===== config.mk =====
export PLATFORM = ihp-sg13g2
export DESIGN_NAME = mem_access_unit
export DESIGN_NICKNAME = d
export VERILOG_FILES = /design/src/rtl/mem_access_unit.sv
export SDC_FILE = /design/constraint.sdc
export NUM_CORES = 1
export LEC_CHECK = 0
export BUFFER_PORTS_ARGS = -buffer_cell sg13g2_buf_2
export CAP_MARGIN = 20
export CORE_MARGIN = 20
export CORE_UTILIZATION = 40
export DETAILED_ROUTE_END_ITERATION = 10
export REMOVE_ABC_BUFFERS = 1
export SLEW_MARGIN = 0
export SYNTH_ARGS = -nofsm -noshare
export SYNTH_HDL_FRONTEND = slang
export SYNTH_SLANG_ARGS = --single-unit

===== constraint.sdc =====
create_clock -name clk -period 1.5 [get_ports clk]
set_input_delay 0.225 -clock clk [delete_from_list [all_inputs] [get_ports clk]]
set_output_delay 0.225 -clock clk [all_outputs]
set_load 0.1 [all_outputs]

===== src/rtl/mem_access_unit.sv =====
// mem_access_unit: RV32I load/store sequencer in front of a single-port RAM with registered read data.
// Sub-word stores are done as read-modify-write, and misaligned or illegal requests are answered immediately.
module mem_access_unit #(
  parameter int ADDR_W = 14
) (
  input  logic              clk,
  input  logic              reset,
  input  logic              req_valid,
  output logic              req_ready,
  input  logic              req_write,
  input  logic [2:0]        req_funct3,
  input  logic [ADDR_W-1:0] req_addr,
  input  logic [31:0]       req_wdata,
  output logic              resp_valid,
  output logic [31:0]       resp_rdata,
  output logic              resp_err,
  output logic [ADDR_W-3:0] ram_address,
  output logic [31:0]       ram_data_input,
  output logic              ram_store,
  output logic              ram_load,
  input  logic [31:0]       ram_data_output
);
  typedef enum logic [2:0] {IDLE, RD, LDCAP, WR, RESP} state_t;
  state_t state_q, state_d;
  logic              write_q;
  logic [2:0]        funct3_q;
  logic [ADDR_W-1:0] addr_q;
  logic [31:0]       wdata_q, rdata_q;
  logic              err_q;
  logic              accept, mis, ill, bad;
  logic [4:0]        shamt;
  logic [31:0]       lane, load_ext, mask, merged;
  assign accept = req_valid && state_q == IDLE;
  assign mis = (req_funct3[1:0] == 2'b01 && req_addr[0]) ||
               (req_funct3[1:0] == 2'b10 && req_addr[1:0] != 2'b00);
  assign ill = req_write ? req_funct3 > 3'b010
                         : (req_funct3 == 3'b011 || req_funct3[2:1] == 2'b11);
  assign bad = mis || ill;
  // funct3[2] marks the unsigned loads; funct3[1:0] encodes byte/half/word
  assign shamt    = {addr_q[1:0], 3'b000};
  assign lane     = ram_data_output >> shamt;
  assign load_ext = funct3_q[1:0] == 2'b00 ? {{24{~funct3_q[2] & lane[7]}}, lane[7:0]} :
                    funct3_q[1:0] == 2'b01 ? {{16{~funct3_q[2] & lane[15]}}, lane[15:0]} :
                    ram_data_output;
  assign mask     = (funct3_q[0] ? 32'h0000_FFFF : 32'h0000_00FF) << shamt;
  assign merged   = funct3_q[1] ? wdata_q
                                : (ram_data_output & ~mask) | ((wdata_q << shamt) & mask);
  always_ff @(posedge clk) begin
    if (reset) state_q <= IDLE;
    else state_q <= state_d;
  end
  always_comb begin
    state_d = state_q;
    case (state_q)
      IDLE:      if (req_valid) state_d = bad ? RESP : (req_write && req_funct3 == 3'b010) ? WR : RD;
      RD:        state_d = write_q ? WR : LDCAP;
      LDCAP, WR: state_d = RESP;
      default:   state_d = IDLE;
    endcase
  end
  always_comb begin
    req_ready      = state_q == IDLE;
    ram_load       = state_q == RD;
    ram_store      = state_q == WR;
    resp_valid     = state_q == RESP;
    ram_data_input = ram_store ? merged : 32'h0;
  end
  always_ff @(posedge clk) begin
    if (reset) begin
      write_q  <= 1'b0;
      funct3_q <= 3'b000;
      addr_q   <= '0;
      wdata_q  <= 32'h0;
      rdata_q  <= 32'h0;
      err_q    <= 1'b0;
    end else begin
      if (accept) begin
        write_q  <= req_write;
        funct3_q <= req_funct3;
        addr_q   <= req_addr;
        wdata_q  <= req_wdata;
        if (bad) begin
          err_q   <= 1'b1;
          rdata_q <= 32'h0;
        end
      end
      if (state_q == LDCAP) rdata_q <= load_ext;
      if (state_q == LDCAP || state_q == WR) err_q <= 1'b0;
    end
  end
  assign ram_address = addr_q[ADDR_W-1:2];
  assign resp_rdata  = rdata_q;
  assign resp_err    = err_q;
endmodule


==> results.json, run 1 <==
{
  "grt_pass1_vias": 5543,
  "synthTopCellsByArea": "dfrbpq_1 (44%), nand2_1 (15%), a21oi_1 (9.0%)",
  "multi_input_area_um2": 4770,
  "final_layout_size_suffix_gt1_frac": 0.312,
  "yosysSeqAreaShare": 0.444,
  "die_y_um": 194,
  "failed_checks": "fanout limit, setup timing",
  "place_hpwl_mm": 21.3,
  "crit_path_end_kind": "output port",
  "clkSlewWorstSetupHoldPaths_ns": 0.03,
  "syn_area_um2": 9500,
  "core_um2": 23200,
  "drtIter0Drc": 303,
  "dieArea_um2": 37700,
  "path_class": "flop to output port",
  "tightest_slew_ns": 0.280,
  "hp-class": "primary input to flop",
  "synthTopCellsByCount": "nand2_1 (190), a21oi_1 (94), dfrbpq_1 (86), buf_1 (42)",
  "h-tree-depth": 4,
  "drv_fanout": 1,
  "max-vdd-ir-drop_mv": 15.4,
  "tap_cells": 0,
  "route.detailed.drc": 0,
  "fin_area_um2": 14400,
  "wl_mm": 27.0,
  "metal2Wirelength_mm": 14.6,
  "route.antenna.remaining_nets": 0,
  "place_area_um2": 12800,
  "regArea_um2": 4220,
  "grt_max_degree": 17,
  "grt_pass1_wl_mm": 40.0,
  "portBuffers": 165,
  "maxSlewViolCount": 0,
  "metal3WireLength_mm": 11.3,
  "syn_to_final_growth_pct": 51.6,
  "slew_headroom": 0.888,
  "num_io_pins": 166,
  "initial_core_util": 0.409,
  "path_max_fanout": 6,
  "route.vias.total": 5453,
  "crit_path_start_kind": "flop",
  "grt_overflow_total": 0,
  "critical_path_arrival_ns": 1.38,
  "setup_viol_count_final": 32,
  "gp_congestion": 0.545,
  "outcome": "finished with violations",
  "fin_skew_ns": 0.00516,
  "period_minus_slack_ns": 1.61,
  "rows": 40,
  "synth_top_area_share": 0.444,
  "required_ns": 1.27,
  "post-synth-top-count-cell": "nand2_1",
  "p_total_w": 0.00660,
  "total_leakage_power_nw": 667,
  "cts_buffer_depth": 2,
  "diodes": 0,
  "avgSynthCellArea_um2": 14.7,
  "yosysWarningCount": 1,
  "rsz0062_at_grt": "true",
  "hold_viol_final": 0,
  "synth_cell_type_count": 31,
  "yosys.area.top_type": "dfrbpq_1",
  "clock.fmax_mhz": 622,
  "cts_inserted_buffers": 17,
  "die_w_um": 194,
  "netlist_instances": 647,
  "antenna_found_initial": 0,
  "dr.pass1.iters": 4,
  "wire_per_inst_um": 27.8,
  "wl_metal4_mm": 1.06,
  "grt_use_total": 0.0960,
  "cts_tree": "built",
  "ys_ff_latch": 86,
  "cts_root_buf": "buf_8",
  "vias_per_cell": 5.61,
  "cts_sinks": 86,
  "ys.flop_type": "dfrbpq_1",
  "nNetsFinal": 1049,
  "worst_slack_ns": -0.108,
  "power_density_nw_per_um2": 458,
  "clk_latency_ns": 0.30,
  "cap_violations": 0,
  "post-route-period-util": 1.07,
  "fillers": 1274
}
[per-layer routing]
metal | global-route usage | vias up | part of all wire
Metal2 | 0.244 | 2470 | 0.54
Metal4 | 0.00132 | 2 | 0.039
Metal5 | 0 | - | 0.00037
Metal3 | 0.149 | 159 | 0.42
Metal1 | - | 2822 | -
[cell type report]
cell class / count / area share
multi-input cells: 477 / 0.331
flip-flops and latches: 86 / 0.293
repair buffers: 283 / 0.271
clock buffers: 17 / 0.0520
tie cells: 86 / 0.0433
inverters: 13 / 0.00491
clock inverters: 10 / 0.00378
[worst max-delay path, cell delays in order (launching register included)]
cell      delay (ns)
dfrbpq_2        0.21
buf_2           0.09
nor2b_2         0.04
a21o_2          0.15
buf_8           0.09
buf_8           0.07
and3_1          0.08
nor4_2          0.12
buf_2           0.13
buf_16          0.09
[cells by family (layout without fill, tap and decap cells)]
logic type             after synthesis  in the layout  synth area share
AOI/OAI and AO/OA                  159            159             0.165
buffers and inverters               83            323            0.0852
DFF                                 86             86             0.444
muxes                               33             33            0.0631
other                                1             86          0.000764
and+or+nand+nor                    285            285             0.242
[state kept, by name, indices dropped and copies added (netlist names)]
signal and count:
resp_err 1, addr_q 14, wdata_q 32, resp_rdata 32
state_q 3, write_q 1, funct3_q 3
[worst paths after layout]
kind | slack (ns) | cells after the start | startpoint | to
setup / recovery | -0.11 | 9 | addr_q[0]$_SDFFE_PP0P_ | ram_data_input[23]
hold / removal | 0.09 | 3 | req_wdata[13] | wdata_q[13]$_SDFFE_PP0P_
setup reg to reg | 0.11 | 10 | addr_q[0]$_SDFFE_PP0P_ | resp_rdata[29]$_SDFFE_PP0P_
hold reg to reg | 0.29 | 2 | resp_rdata[7]$_SDFFE_PP0P_ | resp_rdata[7]$_SDFFE_PP0P_
[placed cells by master, fill, tap and decap left out, drive strengths merged]
cell / netlist / final
buf: 70 / 300
nand2: 191 / 191
a21oi: 95 / 95
tiehi: 1 / 86
dfrbpq: 86 / 86
a22oi: 33 / 33
mux2: 33 / 33
nor2: 25 / 25
inv: 13 / 23
o21ai: 19 / 19
nor3: 16 / 16
or2: 13 / 13
nor4: 13 / 13
a221oi: 10 / 10
and3: 7 / 7
nand2b: 7 / 7
and2: 5 / 5
nor2b: 5 / 5
a21o: 2 / 2
or3: 1 / 1
nand3: 1 / 1
nand4: 1 / 1
[through the flow]
step	utilization	TNS [ns]	setup WS [ns]	std cells	hold slack, ns
2_1_floorplan	-	-49.85	-1.63	662	0.271
3_3_place_gp	0.553	-0.00967	-0.00967	924	0.274
3_5_place_dp	0.553	-0.0565	-0.0565	924	0.284
4_1_cts	0.609	-1.86	-0.104	965	0.0718
5_1_grt	0.620	-4.36	-0.200	972	0.0667
6_report	0.620	-1.98	-0.108	972	0.0927
[power breakdown]
part	internal [W]	switching [W]
Clock	0.00162	0.000744
Sequential	0.00324	0.0000543
Combinational	0.000370	0.000580
[timing repair]
| item | 4_1_cts | 5_1_grt |
|---|---|---|
| hold buffers | 0 | 0 |
| setup buffers | 15 | 7 |
| pin swaps | 20 | 19 |
| resized for setup | 84 | 31 |
| cloned | 0 | 0 |
| setup endpoints to repair | 33 | 33 |
Note: power is estimated with default switching activity, not from simulation.
==> inputs of run 2 (changes only) <==
--- a/config.mk
+++ b/config.mk
@@ -7,6 +7,7 @@
 export LEC_CHECK = 0
 export BUFFER_PORTS_ARGS = -buffer_cell sg13g2_buf_2
 export CAP_MARGIN = 20
+export CORE_ASPECT_RATIO = 1.2
 export CORE_MARGIN = 20
 export CORE_UTILIZATION = 40
 export DETAILED_ROUTE_END_ITERATION = 10
==> results.json, run 2 (synthesized netlist as in run 1, its figures left out) <==
{
  "outcome": "finished with violations",
  "failed_checks": "fanout limit, setup timing",
  "grt_max_degree": 17,
  "path_class": "flop to output port",
  "initial_core_util": 0.417,
  "h-tree-depth": 4,
  "drv_fanout": 1,
  "die_y_um": 209,
  "cts_tree": "built",
  "fin_skew_ns": 0.00851,
  "grt_pass1_wl_mm": 41.2,
  "crit_slowest_cell": "dfrbpq_2",
  "final_common_cell": "nand2_1",
  "die_w_um": 181,
  "p_int_w": 0.00520,
  "slowest_delay_ns": 0.22,
  "final_layout_size_suffix_gt1_frac": 0.311,
  "setup_tns_ns": -2.02,
  "num_io_pins": 166,
  "antenna_found_initial": 0,
  "wl_metal4_mm": 1.70,
  "cts_sinks": 86,
  "clkSlewWorstSetupHoldPaths_ns": 0.03,
  "crit_path_frequent_cell": "buf_2",
  "route.detailed.drc": 0,
  "route.vias.total": 5646,
  "maxSlewViolCount": 0,
  "hold_viol_final": 0,
  "metal2Wirelength_mm": 14.7,
  "setup_viol_count_final": 32,
  "tap_cells": 0,
  "metal3WireLength_mm": 11.6,
  "grt_pass1_vias": 5593,
  "clk_latency_ns": 0.30,
  "critical_path_arrival_ns": 1.41,
  "wire_per_inst_um": 29.0,
  "cts_root_buf": "buf_8",
  "max-vdd-ir-drop_mv": 7.00,
  "place_hpwl_mm": 22.4,
  "crit_path_start_kind": "flop",
  "vias_per_cell": 5.86,
  "required_ns": 1.27,
  "grt_use_total": 0.0980,
  "gp_congestion": 0.580,
  "grt_overflow_total": 0,
  "worst_slack_ns": -0.134,
  "reg2regPathDepth": 9,
  "worstSetupStartpoint": "addr_q[0]$_SDFFE_PP0P_",
  "dr.pass1.iters": 5,
  "crit_chain": "nor2b_2 -> a21o_2 -> buf_2 -> nor3_2 -> nor4_2 -> buf_2 -> buf_16",
  "rsz0062_at_grt": "true",
  "period_minus_slack_ns": 1.63,
  "power_density_nw_per_um2": 462,
  "p_sw_frac": 0.211,
  "wl_mm": 28.0,
  "path_max_fanout": 7,
  "cap_violations": 0,
  "cts_inserted_buffers": 17,
  "portBuffers": 165,
  "tightest_slew_ns": 0.255,
  "diodes": 0,
  "worstHoldStart": "req_addr[5]",
  "cts_buffer_depth": 2,
  "nNetsFinal": 1041,
  "post-route-period-util": 1.09,
  "core_um2": 22800,
  "hp-class": "primary input to flop",
  "power_frac_clock": 0.359,
  "comb_power_share": 0.140,
  "crit_path_end_kind": "output port",
  "final_util": 0.626,
  "fillers": 1205,
  "slew_headroom": 0.898,
  "final_cell_mix": "nand2_1 (179), buf_2 (165), tiehi (86)",
  "min_path_cells": 3,
  "r2r_slack_ns": 0.15,
  "dieArea_um2": 37700,
  "rows": 43,
  "total_leakage_power_nw": 651,
  "power.share.sequential": 0.500,
  "reg2reg_from": "addr_q[0]$_SDFFE_PP0P_",
  "syn_to_final_growth_pct": 50.3,
  "route.antenna.remaining_nets": 0,
  "power_switching_w": 0.00139,
  "clock.fmax_mhz": 612,
  "drtIter0Drc": 360
}
## run 2: cell count changes in the layout (fill, tap and decap cells not counted)
cell / delta
nor3_2: +4
buf_16: +1
buf_1: -6
nand2_1: +7
nor4_1: -1
buf_8: -8
inv_1: -1
buf_2: +6
buf_4: -1
nor4_2: +1
nor3_1: -4
inv_2: +1
nand2_2: -7
## run 2: final cells by class
cell class                 instances  area [um^2]  share of cell area
multi-input combinational        477         4790               0.336
sequential                        86         4220               0.296
timing repair buffer             275         3760               0.263
clock buffer                      17          749              0.0525
tie                               86          624              0.0437
inverter                          13         72.6             0.00509
clock inverter                    10         54.4             0.00381
## run 2: worst paths after layout
check | end
worst max-delay path | ram_data_input[23]
worst min-delay path | addr_q[5]$_SDFFE_PP0P_
worst max register to register | resp_rdata[23]$_SDFFE_PP0P_
worst min register to register | resp_rdata[7]$_SDFFE_PP0P_
## run 2: per-stage QoR
stage / power [W] / area [um^2] / hold slack, ns / cells / worst slack [ns]
4_1_cts: 0.00658 / 14100 / 0.0716 / 954 / -0.140
3_5_place_dp: 0.00414 / 12800 / 0.287 / 917 / 0.0144
6_report: 0.00659 / 14300 / 0.101 / 964 / -0.134
2_1_floorplan: 0.00379 / 9380 / 0.271 / 662 / -1.63
5_1_grt: 0.00679 / 14300 / 0.0746 / 964 / -0.197
3_3_place_gp: 0.00411 / 12800 / 0.283 / 917 / 0.0603
## run 2: critical path, delay by kind of cell (launching register included)
kind | cells | cell delay [ns]
simple gates | 3 | 0.36
buf+inv | 3 | 0.34
compound gates | 1 | 0.19
flops | 1 | 0.22
## run 2: layer usage
metal | part of all wire | up-vias | GRT usage
Metal1 | - | 2806 | -
Metal5 | 0.00054 | - | 0
Metal3 | 0.41 | 247 | 0.144
Metal2 | 0.52 | 2589 | 0.260
Metal4 | 0.061 | 4 | 0.00429
## run 2: repair_timing
item	4_1_cts	5_1_grt
endpoints found under the setup margin	33	34
hold buffers	0	0
setup buffers	10	12
pin swaps	27	23
resized for setup	75	30
hold endpoints to repair	0	0
## run 2: power by group through the flow
stage                     registers, W  clock network (W)  logic (W)
after global routing           0.00330            0.00249   0.000992
final                          0.00330            0.00237   0.000926
after global placement         0.00331                  0   0.000799
after CTS                      0.00329            0.00241   0.000875
after detailed placement       0.00332                  0   0.000817
after floorplan                0.00343                  0   0.000359
